===== src/rtl/sync_fifo_ctrl_if.sv =====
// Handshake bundle between a producer/consumer pair and sync_fifo_ctrl.
interface sync_fifo_ctrl_if #(
  parameter int unsigned WIDTH = 8,
  parameter int unsigned DEPTH = 8
);
  localparam int unsigned CW = $clog2(DEPTH) + 1;

  logic [WIDTH-1:0] wdata;
  logic             wen;
  logic             full;
  logic             almost_full;
  logic             ren;
  logic [WIDTH-1:0] rdata;
  logic             rvalid;
  logic             empty;
  logic             almost_empty;
  logic [CW-1:0]    count;
  logic             overflow;
  logic             underflow;
  logic             err_clr;

  // Producer/consumer side drives requests, observes status.
  modport master (
    output wdata, wen, ren, err_clr,
    input  full, almost_full, rdata, rvalid, empty, almost_empty,
           count, overflow, underflow
  );

  // FIFO side.
  modport slave (
    input  wdata, wen, ren, err_clr,
    output full, almost_full, rdata, rvalid, empty, almost_empty,
           count, overflow, underflow
  );
endinterface


===== src/rtl/sync_fifo_ctrl.sv =====
// Single-clock FIFO with occupancy count, almost-full/empty thresholds,
// sticky overflow/underflow flags and selectable show-ahead or registered read.
module sync_fifo_ctrl #(
  parameter int unsigned WIDTH         = 8,
  parameter int unsigned DEPTH         = 8,
  parameter int unsigned AFULL_THRESH  = DEPTH - 2,
  parameter int unsigned AEMPTY_THRESH = 1,
  parameter int unsigned FWFT          = 0
) (
  input logic            clk,
  input logic            rst,
  sync_fifo_ctrl_if.slave bus
);
  localparam int unsigned AW = (DEPTH > 1) ? $clog2(DEPTH) : 1;
  localparam int unsigned CW = AW + 1;

  // Reject illegal configurations at elaboration.
  if (DEPTH < 2 || (DEPTH & (DEPTH - 1)) != 0) begin : g_chk_depth
    $error("sync_fifo_ctrl: DEPTH must be a power of 2 and >= 2");
  end
  if (AFULL_THRESH < 1 || AFULL_THRESH > DEPTH) begin : g_chk_afull
    $error("sync_fifo_ctrl: AFULL_THRESH must be in 1..DEPTH");
  end
  if (AEMPTY_THRESH > DEPTH - 1) begin : g_chk_aempty
    $error("sync_fifo_ctrl: AEMPTY_THRESH must be in 0..DEPTH-1");
  end
  if (FWFT > 1) begin : g_chk_fwft
    $error("sync_fifo_ctrl: FWFT must be 0 or 1");
  end

  logic [WIDTH-1:0] mem_q [DEPTH];
  logic [CW-1:0]    wptr_q, wptr_d;
  logic [CW-1:0]    rptr_q, rptr_d;
  logic [CW-1:0]    count_q, count_d;
  logic             ovf_q, ovf_d;
  logic             udf_q, udf_d;
  logic             full_c, empty_c;
  logic             wr_acc_c, rd_acc_c;

  // Status flags decode the registered count only, so they never glitch on inputs.
  assign full_c   = (count_q == CW'(DEPTH));
  assign empty_c  = (count_q == CW'(0));
  assign wr_acc_c = bus.wen && !full_c;
  assign rd_acc_c = bus.ren && !empty_c;

  // Next-state for pointers, count and sticky error flags.
  always_comb begin
    wptr_d  = wptr_q;
    rptr_d  = rptr_q;
    if (wr_acc_c) wptr_d = wptr_q + CW'(1);
    if (rd_acc_c) rptr_d = rptr_q + CW'(1);
    // Pointers wrap modulo 2*DEPTH, so their difference is the occupancy.
    count_d = wptr_d - rptr_d;
    // A new error event wins over a same-cycle clear.
    ovf_d   = (bus.wen && full_c)  || (ovf_q && !bus.err_clr);
    udf_d   = (bus.ren && empty_c) || (udf_q && !bus.err_clr);
  end

  // Pointer, count and flag registers.
  always_ff @(posedge clk or posedge rst) begin
    if (rst) begin
      wptr_q  <= '0;
      rptr_q  <= '0;
      count_q <= '0;
      ovf_q   <= 1'b0;
      udf_q   <= 1'b0;
    end else begin
      wptr_q  <= wptr_d;
      rptr_q  <= rptr_d;
      count_q <= count_d;
      ovf_q   <= ovf_d;
      udf_q   <= udf_d;
    end
  end

  // Storage array; cleared on reset so show-ahead reads of an empty FIFO see 0.
  always_ff @(posedge clk or posedge rst) begin
    if (rst) begin
      for (int unsigned i = 0; i < DEPTH; i++) mem_q[i] <= '0;
    end else if (wr_acc_c) begin
      mem_q[wptr_q[AW-1:0]] <= bus.wdata;
    end
  end

  if (FWFT != 0) begin : g_fwft
    // Show-ahead: head entry is presented directly from memory.
    assign bus.rdata  = mem_q[rptr_q[AW-1:0]];
    assign bus.rvalid = !empty_c;
  end else begin : g_reg_read
    logic [WIDTH-1:0] rdata_q, rdata_d;
    logic             rvalid_q, rvalid_d;

    // Registered read: capture head on an accepted read, otherwise hold.
    always_comb begin
      rdata_d  = rdata_q;
      rvalid_d = 1'b0;
      if (rd_acc_c) begin
        rdata_d  = mem_q[rptr_q[AW-1:0]];
        rvalid_d = 1'b1;
      end
    end

    // Read data output register.
    always_ff @(posedge clk or posedge rst) begin
      if (rst) begin
        rdata_q  <= '0;
        rvalid_q <= 1'b0;
      end else begin
        rdata_q  <= rdata_d;
        rvalid_q <= rvalid_d;
      end
    end

    assign bus.rdata  = rdata_q;
    assign bus.rvalid = rvalid_q;
  end

  assign bus.full         = full_c;
  assign bus.empty        = empty_c;
  assign bus.almost_full  = (count_q >= CW'(AFULL_THRESH));
  assign bus.almost_empty = (count_q <= CW'(AEMPTY_THRESH));
  assign bus.count        = count_q;
  assign bus.overflow     = ovf_q;
  assign bus.underflow    = udf_q;

endmodule


===== src/flat_wrapper.sv =====
// flat-port wrapper written by rule: the top's interface ports become plain ports
module sync_fifo_ctrl_flat 
#(
  parameter int unsigned WIDTH         = 8,
  parameter int unsigned DEPTH         = 8,
  parameter int unsigned AFULL_THRESH  = DEPTH - 2,
  parameter int unsigned AEMPTY_THRESH = 1,
  parameter int unsigned FWFT          = 0
)
  (clk, rst, bus_wdata, bus_wen, bus_ren, bus_err_clr, bus_full, bus_almost_full, bus_rdata, bus_rvalid, bus_empty, bus_almost_empty, bus_count, bus_overflow, bus_underflow);
  sync_fifo_ctrl_if #(.WIDTH(WIDTH), .DEPTH(DEPTH)) bus_i ();
  input logic clk;
  input logic rst;
  input wire logic [$bits(bus_i.wdata)-1:0] bus_wdata;
  input wire logic [$bits(bus_i.wen)-1:0] bus_wen;
  input wire logic [$bits(bus_i.ren)-1:0] bus_ren;
  input wire logic [$bits(bus_i.err_clr)-1:0] bus_err_clr;
  output wire logic [$bits(bus_i.full)-1:0] bus_full;
  output wire logic [$bits(bus_i.almost_full)-1:0] bus_almost_full;
  output wire logic [$bits(bus_i.rdata)-1:0] bus_rdata;
  output wire logic [$bits(bus_i.rvalid)-1:0] bus_rvalid;
  output wire logic [$bits(bus_i.empty)-1:0] bus_empty;
  output wire logic [$bits(bus_i.almost_empty)-1:0] bus_almost_empty;
  output wire logic [$bits(bus_i.count)-1:0] bus_count;
  output wire logic [$bits(bus_i.overflow)-1:0] bus_overflow;
  output wire logic [$bits(bus_i.underflow)-1:0] bus_underflow;
  assign bus_i.wdata = bus_wdata;
  assign bus_i.wen = bus_wen;
  assign bus_i.ren = bus_ren;
  assign bus_i.err_clr = bus_err_clr;
  assign bus_full = bus_i.full;
  assign bus_almost_full = bus_i.almost_full;
  assign bus_rdata = bus_i.rdata;
  assign bus_rvalid = bus_i.rvalid;
  assign bus_empty = bus_i.empty;
  assign bus_almost_empty = bus_i.almost_empty;
  assign bus_count = bus_i.count;
  assign bus_overflow = bus_i.overflow;
  assign bus_underflow = bus_i.underflow;
  sync_fifo_ctrl #(.WIDTH(WIDTH), .DEPTH(DEPTH), .AFULL_THRESH(AFULL_THRESH), .AEMPTY_THRESH(AEMPTY_THRESH), .FWFT(FWFT)) u_core (.clk(clk), .rst(rst), .bus(bus_i));
endmodule

===== config.mk =====
export PLATFORM = ihp-sg13g2
export DESIGN_NAME = sync_fifo_ctrl_flat
export DESIGN_NICKNAME = d
export VERILOG_FILES = /design/src/rtl/sync_fifo_ctrl_if.sv /design/src/rtl/sync_fifo_ctrl.sv /design/src/flat_wrapper.sv
export SDC_FILE = /design/constraint.sdc
export NUM_CORES = 1
export LEC_CHECK = 0
export ABC_AREA = 0
export BUFFER_PORTS_ARGS = -buffer_cell sg13g2_buf_4
export CAP_MARGIN = 15
export CORE_AREA = 18 18 158 175
export DETAILED_ROUTE_END_ITERATION = 8
export DIE_AREA = 0 0 176 193
export HOLD_SLACK_MARGIN = 0.05
export PLACE_DENSITY = 0.55
export SLEW_MARGIN = 20
export SYNTH_ARGS = -nofsm -noshare
export SYNTH_HDL_FRONTEND = slang
export SYNTH_SLANG_ARGS = --single-unit

===== constraint.sdc =====
create_clock -name clk -period 2.33 [get_ports clk]
set_input_delay 0.466 -clock clk [delete_from_list [all_inputs] [get_ports clk]]
set_output_delay 0.466 -clock clk [all_outputs]
set_load 0.005 [all_outputs]

## Yosys cells after proc, flatten, opt, wreduce, memory -nomap -nowiden

Index checks and enable logic that the tools add are counted.

- Register bits: 87
- Word-level logic and storage cells: 48
- Input bits: 13
- Output and inout port bits: 19

- Bitwise operators: 2
- Equality and inequality tests: 1
- Add/subtract/negate cells: 3
- Reduce and logical (&&, ||, !) cells: 13
- Muxes and demuxes: 9
- Order comparisons: 5

Operators by type and width:

| kind | number |
|---|---|
| 64-bit bitwise mux | 1 |
| 8-bit binary-select mux with 3-bit select | 1 |
| 8-bit demux with 3-bit select | 1 |
| 8-bit 2-to-1 mux | 3 |
| 4-bit by 1-bit adder with 4-bit output (second input constant) | 2 |
| 4-bit >= comparator (second input constant) | 2 |
| 4-bit 2-to-1 mux | 2 |
| 3-bit inverter with 4-bit output | 2 |
| 1-bit logical AND | 7 |
| 4-bit == test (second input constant) | 1 |
| 4-bit by 3-bit >= comparator with 1-bit output (second input constant) | 1 |
| 4-bit by 1-bit less-or-equal comparator with 1-bit output (second input constant) | 1 |
| 4-bit zero test | 1 |
| 4-bit by 1-bit < comparator with 1-bit output (second input constant) | 1 |
| 4-bit subtractor | 1 |
| 1-bit zero test | 3 |
| 1-bit logical OR | 2 |
| 1-bit 2-to-1 mux | 1 |

## Depth between registers and ports, before layout

Gate-level depths: netlist (run 1).

- Depth in word-level cells: 6
- Depth in mapped cells: 8

## Worst setup path before layout (run 1)

No wires, ideal clock.

- Path kind: input -> register
- From: in bus_wen
- To: reg u_core.count_q[3] (netlist: u_core.bus.count[3])
- Buffers on the path: 1
- Setup time: 127 ps
- Data arrival time: 1307 ps
- Setup slack: 896 ps
- Stages on the path: 8
- Data required time: 2203 ps
- Cell sequence: inv_1 a21oi_2 and3_1 nand2_1 buf_8 xnor2_1 xor2_1 xnor2_1

- Longest elaborated chain between the ends: 3

Ends and longest elaborated chain:

| what | line | RTL |
|---|---|---|
| start: declaration | flat_wrapper.sv:15 | `input wire logic [$bits(bus_i.wen)-1:0] bus_wen;` |
| 1-bit logical AND | sync_fifo_ctrl.sv:43 | `assign wr_acc_c = bus.wen && !full_c;` |
| 4-bit 2-to-1 mux | sync_fifo_ctrl.sv:50 | `if (wr_acc_c) wptr_d = wptr_q + CW'(1);` |
| named net u_core.wptr_d[3] | sync_fifo_ctrl.sv:32 | `logic [CW-1:0] wptr_q, wptr_d;` |
| 4-bit subtractor | sync_fifo_ctrl.sv:53 | `count_d = wptr_d - rptr_d;` |
| named net u_core.count_d[3] | sync_fifo_ctrl.sv:34 | `logic [CW-1:0] count_q, count_d;` |
| end signal: assignment | sync_fifo_ctrl.sv:70 | `count_q <= count_d;` |
| end: declaration | sync_fifo_ctrl.sv:34 |  |

The timed path passes the listed nets, and every way through them passes these cells.
A chain may end at the register's enable or synchronous reset.

## Final worst setup path (run 1)

- From: reg u_core.count_q[3] (netlist: u_core.bus.count[3])
- To: reg u_core.count_q[3] (netlist: u_core.bus.count[3])

- Longest elaborated chain between the ends: 5
- Elaborated cells on any way between the ends: 9

Ends and longest elaborated chain:

| what | line |
|---|---|
| 4-bit == test / 4-bit zero test (equally long branches) | sync_fifo_ctrl.sv:41, sync_fifo_ctrl.sv:42 |
| 1-bit zero test, on equally long branches | sync_fifo_ctrl.sv:43, sync_fifo_ctrl.sv:44 |
| 1-bit logical AND, on equally long branches | sync_fifo_ctrl.sv:43, sync_fifo_ctrl.sv:44 |
| 4-bit 2-to-1 mux, on equally long branches | sync_fifo_ctrl.sv:50, sync_fifo_ctrl.sv:51 |
| 4-bit subtractor * | sync_fifo_ctrl.sv:53 |
| named net u_core.count_d[3] | sync_fifo_ctrl.sv:34 |

The timed path passes the listed nets; every way through them passes the cells marked *.

==> metrics, run 1 <==
measured slew at the worst slew-check pin 0.394 ns; Mean Syn Cell Area 24.4 µm²; DP Cell Count 352; highest clock rate 602 MHz; Worst Slack Setup Final 0.670 ns; antenna violations before repair 0; Area contributors post-synth dfrbpq_1 58%, mux2_1 16%, mux4_1 8.3%, xnor2_1 2.4%, o21ai_1 2.1%; Post-CTS Hold Fix Bufs 0; Vias 2,545; total power divided by cell area 766 nW/µm²; Final Slew Violations 0; final instance area 8700 µm²; TritonCTS buffer count 17; Final Cycle Share 71.2%; post-CTS sizing 0; DRT Pass-1 Iters 4; RSZ-0062 raised after global routing no; Max Root-Sink Buffers 2; wire length of the first global-routing pass 20,100 µm; IO Port Bufs 31; Worst setup EP type register; Peak VDD IR 0.00914 V; CTS tree done; pins over their fanout limit 1; CORE AREA 21,600 µm²; leak pwr 877 nW; Yosys top cell by area dfrbpq_1; Total Routed Length 12,800 µm; Cell Area, Synth 7370 µm²; Synth warnings 1; slew margin rel. 84.3%; Primary FF master, synth dfrbpq_1; WP data required 2.50 ns; CP Data Arrival Time 1.83 ns; Die Wd 176 µm; failing checks max-fanout violations; dpl hpwl 9090 µm; sequential-to-total area share from yosys stat 57.8%; vias in the first global route 2,757; layout overhead on the synthesized area 18.0%; outcome finished with violations; Final Hold Fails 0; filler instances 1,268; fraction of layout cells with a size suffix above 1 15.1%; Detail Route Metal4 WL 53 µm; R2R depth 8; Tapcells 0; placed instance area 7900 µm²; Std-Cell Rows 41; Final ANT Viol Nets 0; setup violators final 0; setup bufs post-CTS 0; share of the synthesized area in the top cell type 57.8%; Initial Util 34.1%; min-delay worst type reg -> reg; Final Util 40.2%; largest net degree at the start of global routing 17; ant diodes 0; clock root cell buf_8; DRC errors left 0; die area 34,000 µm²; top-level I/O count 32; CTS sink count 87; pre-CTS setup slack 0.605 ns; Non-Filler Instances 378; hold path depth 2; final layout net count 384; H-tree depth 4; Metal3 Routed Length 6220 µm; Synth Net Count 315; CP Launch Type register; cell count after synthesis 302; Die Ht 193 µm; kind of critical path reg -> reg; FF+latch count, synth 87; highest metal used Metal4; Skew-Pair Late Insertion Delay 0.30 ns; CP max FO 8; Synth cell types 31; DR WL/cell 33.9 µm; Metal2 wire length 6550 µm; MaxCap Viol Count 0; drt first-iter violations 116; GP Congestion 0.453; GR Overflow Total 0; Reg clk slew, reported paths 0.03 ns; Global Route Usage Sum 5.40%; Vias/cell 6.73; clock skew 0.0124 ns; Tmin final 1.66 ns; Setup TNS 0 ns
[power by group]
| part | switching (mW) | total [mW] | internal (mW) |
|---|---|---|---|
| clock | 0.477 | 1.52 | 1.04 |
| sequential | 0.285 | 3.33 | 3.05 |
| combinational | 0.735 | 1.82 | 1.08 |
| total | 1.50 | 6.66 | 5.17 |
[Yosys cell counts (all sizes together), types with 3 or more instances]
| master | instances |
|---|---|
| a21o | 4 |
| a21oi | 13 |
| a22oi | 3 |
| and2 | 10 |
| buf | 16 |
| dfrbpq | 87 |
| inv | 9 |
| mux2 | 64 |
| mux4 | 16 |
| nand2 | 16 |
| nand2b | 3 |
| nand3 | 4 |
| nand4 | 3 |
| nor2 | 9 |
| nor2b | 5 |
| nor3 | 3 |
| o21ai | 17 |
| xnor2 | 12 |
| xor2 | 3 |
[final timing paths]
path                                     start                  end  slack (ns)
setup / recovery           u_core.bus.count[3]  u_core.bus.count[3]        0.67
hold / removal             u_core.bus.rdata[1]  u_core.bus.rdata[1]        0.28
setup reg to reg           u_core.bus.count[3]  u_core.bus.count[3]        0.67
hold reg to reg            u_core.bus.rdata[1]  u_core.bus.rdata[1]        0.28
max in group asynchronous                  rst     u_core.mem_q[32]        1.16
min in group asynchronous                  rst     u_core.mem_q[13]        0.50
[metal layers]
layer,GRT usage [%],vias up
Metal2,12.9,1213
Metal5,0,-
Metal4,0,0
Metal1,-,1318
Metal3,9.13,14
[cell families (layout without fill, tap and decap cells)]
| family | Yosys count | count (layout) | share of synthesized area (%) |
|---|---|---|---|
| simple gates | 57 | 57 | 6.92 |
| compound gates | 38 | 38 | 5.17 |
| xor+xnor | 15 | 15 | 2.95 |
| mux | 80 | 80 | 24.0 |
| buf+inv | 25 | 101 | 3.13 |
| flops | 87 | 87 | 57.8 |
[sequential cells by signal (all words and copies together) (netlist names)]
| register | count |
|---|---|
| u_core.rptr_q | 4 |
| u_core.wptr_q | 4 |
| u_core.bus.rdata | 8 |
| u_core.mem_q | 64 |
| u_core.bus.overflow | 1 |
| u_core.bus.rvalid | 1 |
| u_core.bus.count | 4 |
| u_core.bus.underflow | 1 |
[stage by stage]
stage | power [mW] | hold slack [ns]
floorplan | 4.66 | 0.270
global placement | 5.17 | 0.274
detailed placement | 5.18 | 0.280
CTS | 6.71 | 0.288
global route | 6.98 | 0.299
finish | 6.66 | 0.284
[area by class of cell]
class / count / area (µm²) / area share [%]
Clock buffer: 17 / 749 / 8.61
Clock inverter: 9 / 49.0 / 0.563
Inverter: 9 / 50.8 / 0.584
Multi-Input combinational cell: 190 / 2880 / 33.1
Sequential cell: 87 / 4260 / 49.0
Timing Repair Buffer: 66 / 708 / 8.14
[worst max-delay path, cell delays in order, from the launching register on]
cell and delay [ns]:
dfrbpq_1 0.24, nor4_2 0.24, nand2b_2 0.17, buf_1 0.17, inv_2 0.12, o21ai_1 0.11
nand4_1 0.20, a22oi_1 0.17, xnor2_1 0.12
[cell usage in the layout (no fill, tap or decap), types with 3 or more instances in the layout]
| master | Yosys | routed |
|---|---|---|
| a21o_1 | 4 | 4 |
| a21oi_1 | 11 | 11 |
| a22oi_1 | 3 | 3 |
| and2_1 | 10 | 10 |
| buf_1 | 9 | 33 |
| buf_16 | 0 | 16 |
| buf_4 | 4 | 31 |
| dfrbpq_1 | 87 | 87 |
| inv_1 | 8 | 17 |
| mux2_1 | 64 | 64 |
| mux4_1 | 16 | 16 |
| nand2_1 | 14 | 14 |
| nand3_1 | 4 | 4 |
| nand4_1 | 3 | 3 |
| nor2_1 | 9 | 9 |
| nor2b_1 | 5 | 5 |
| nor3_1 | 3 | 3 |
| o21ai_1 | 17 | 17 |
| xnor2_1 | 12 | 12 |
| xor2_1 | 3 | 3 |
Power figures use the tool's default switching activity.
==> run 2, diff against run 1 <==
Settings changed: ABC_AREA 0 to 1.
Clock period 2.33 ns to 1.7 ns, I/O delays scaled along.
==> run 2 against run 1 <==
Effect of this change: the run still ends with max-fanout violations unresolved; register-to-register slack worse by 0.24 ns; power is 32% higher; core utilization is 0.81 points higher; die area stayed put; final cell count is 46% higher; sequential share of layout area is 0.97 points lower; routed wire length is 5.5% higher; via count is 28% higher; sequential cell count stayed put; worst setup slack worse by 0.24 ns; first-iteration DRC count is 6.9% higher; area after synthesis is 0.64% higher.
==> metrics, run 2 <==
Area contributors post-synth dfrbpq_1 57%, o21ai_1 11%, nand2_1 8.7%, nand3_1 5.6%, nand2b_1 4.0%; CP Data Arrival Time 1.43 ns; CP max FO 8; RR Startpoint u_core.rptr_q[2]; Tapcells 0; Final ANT Viol Nets 0; pre-CTS setup slack 0.387 ns; Non-Filler Instances 553; Synth warnings 1; Final Cycle Share 74.6%; Primary FF master, synth dfrbpq_1; max reg flops 64; CP Launch Type register; Final Hold Fails 0; leak pwr 850 nW; DRT Pass-1 Iters 4; final layout net count 559; cell count after synthesis 468; Power Total 8.77 mW; Vias 3,258; CTS sink count 87; Comb pwr share 26.3%; min-delay worst type in -> reg; CORE AREA 21,600 µm²; Total Routed Length 13,500 µm; Std-Cell Rows 41; Peak VDD IR 0.0113 V; DRC errors left 0; commonest non-fill, non-tap cell in the layout o21ai_1; critical path's top delay family buffers and inverters; Skew-Pair Late Insertion Delay 0.30 ns; sequential-to-total area share from yosys stat 57.4%; Reg clk slew, reported paths 0.03 ns; slowest cell delay on critical path 0.26 ns; Worst Slack Setup Final 0.432 ns; Worst setup EP type register; setup violators final 0; ant diodes 0; die area 34,000 µm²; RSZ-0062 raised after global routing no; Clock power frac 23.7%; outcome finished with violations; Die Wd 176 µm; vias in the first global route 3,468; MaxCap Viol Count 0; Synth cell types 19; failing checks max-fanout violations; kind of critical path reg -> reg; largest reg by FF count u_core.mem_q; P_sw 2.28 mW; Max Root-Sink Buffers 2; IO Port Bufs 31; FF+latch count, synth 87; Final Slew Violations 0; drt first-iter violations 124; highest clock rate 789 MHz; clock skew 0.00667 ns; H-tree depth 4; CTS tree done; WP data required 1.86 ns; Cell Area, Synth 7420 µm²; Synth Net Count 481; share of the synthesized area in the top cell type 57.4%; Post-synth top cells 91 x o21ai_1, 89 x nand2_1, 87 x dfrbpq_1, 52 x inv_1, 46 x nand3_1; GR Overflow Total 0; DP Cell Count 527; Sw Share 26.0%; Top cell by count, worst path nand3_1; Vias/cell 5.89; Mean Syn Cell Area 15.9 µm²; Yosys top cell by area dfrbpq_1; Post-CTS Hold Fix Bufs 0; antenna violations before repair 0; clock root cell buf_8; Buf/Inv on CP 3; commonest cells after routing, fill and taps aside 91 x o21ai_1, 89 x nand2_1, 87 x dfrbpq_1, 60 x inv_1; Initial Util 34.3%; measured slew at the worst slew-check pin 0.237 ns; wire length of the first global-routing pass 21,700 µm; Setup TNS 0 ns; setup bufs post-CTS 0; Worst Setup SP u_core.rptr_q[2]; Tmin final 1.27 ns; total power divided by cell area 988 nW/µm²; post-CTS sizing 0; layout overhead on the synthesized area 19.6%; Global Route Usage Sum 5.71%; TritonCTS buffer count 17; GP Congestion 0.458; sequential cell fraction of total power 50.0%; fraction of layout cells with a size suffix above 1 11.2%; Int Pwr 6.49 mW; DR WL/cell 24.5 µm; hold_sp bus_ren; Hold Slack 0.224 ns; count leader, synth o21ai_1; dpl hpwl 10,100 µm; Critical-path top delay cell dfrbpq_1; top-level I/O count 32; largest net degree at the start of global routing 17; critical-path cell list inv_1 -> buf_1 -> buf_1 -> nand2b_1 -> nand3_1 -> nand3_1 -> nand3_1 -> o21ai_1; slew margin rel. 90.5%; pins over their fanout limit 1; Die Ht 193 µm
==> run 2: cell types whose count changed after synthesis, moves of 10 or more <==
cell,delta
nand3_1,+42
mux4_1,-16
inv_1,+44
and2_1,-10
buf_1,+10
o21ai_1,+74
nand2b_1,+31
mux2_1,-64
nand2_1,+75
==> run 2: kinds of logic (layout without fill, tap and decap cells) <==
family	count (synthesis)	in the layout	share of synthesized area (%)
AOI/OAI and AO/OA	109	109	13.5
xor gates and xnor gates	12	12	2.35
DFF	87	87	57.4
buffers and inverters	74	159	6.11
and+or+nand+nor	186	186	20.6
==> run 2: through the flow <==
step	util [%]	cell area (µm²)
6_report	41.0	8870
5_1_grt	41.0	8870
4_1_cts	41.0	8870
3_5_place_dp	37.3	8080
3_3_place_gp	37.3	8080
2_1_floorplan	-	7420
==> run 2: area by class of cell <==
cell class,instances,area (µm²)
clock buffers,17,749
multi-input cells,307,2700
inverters,52,285
fillers,1353,12800
clock inverters,9,49.0
flip-flops and latches,87,4260
repair buffers,81,826
==> run 2: worst register-to-register path, stage delays in order (launching register included) <==
cell      delay [ns]
dfrbpq_1        0.26
inv_1           0.19
buf_1           0.15
buf_1           0.14
nand2b_1        0.06
nand3_1         0.07
nand3_1         0.07
nand3_1         0.12
o21ai_1         0.06
==> run 2: routing by layer <==
metal	track usage, %	up-vias	wire (µm)
Metal1	-	1758	-
Metal5	0	-	18
Metal3	9.67	20	6450
Metal4	0	2	112
Metal2	13.6	1478	6950
==> run 2: final timing paths <==
check,end,slack (ns),depth (start not counted)
min in group asynchronous,u_core.mem_q[43],0.33,2
min,u_core.bus.underflow,0.22,3
max,u_core.bus.rdata[3],0.43,8
max in group asynchronous,u_core.mem_q[30],0.91,4
max reg2reg,u_core.bus.rdata[3],0.43,8
min reg2reg,u_core.mem_q[8],0.29,2
==> run 2: power groups by stage <==
stage	clock network [mW]	logic, mW	registers (mW)
finish	2.08	2.30	4.39
global route	2.18	2.62	4.46
CTS	2.10	2.33	4.39
detailed placement	0	2.31	4.41
global placement	0	2.30	4.40
floorplan	0	1.61	4.31
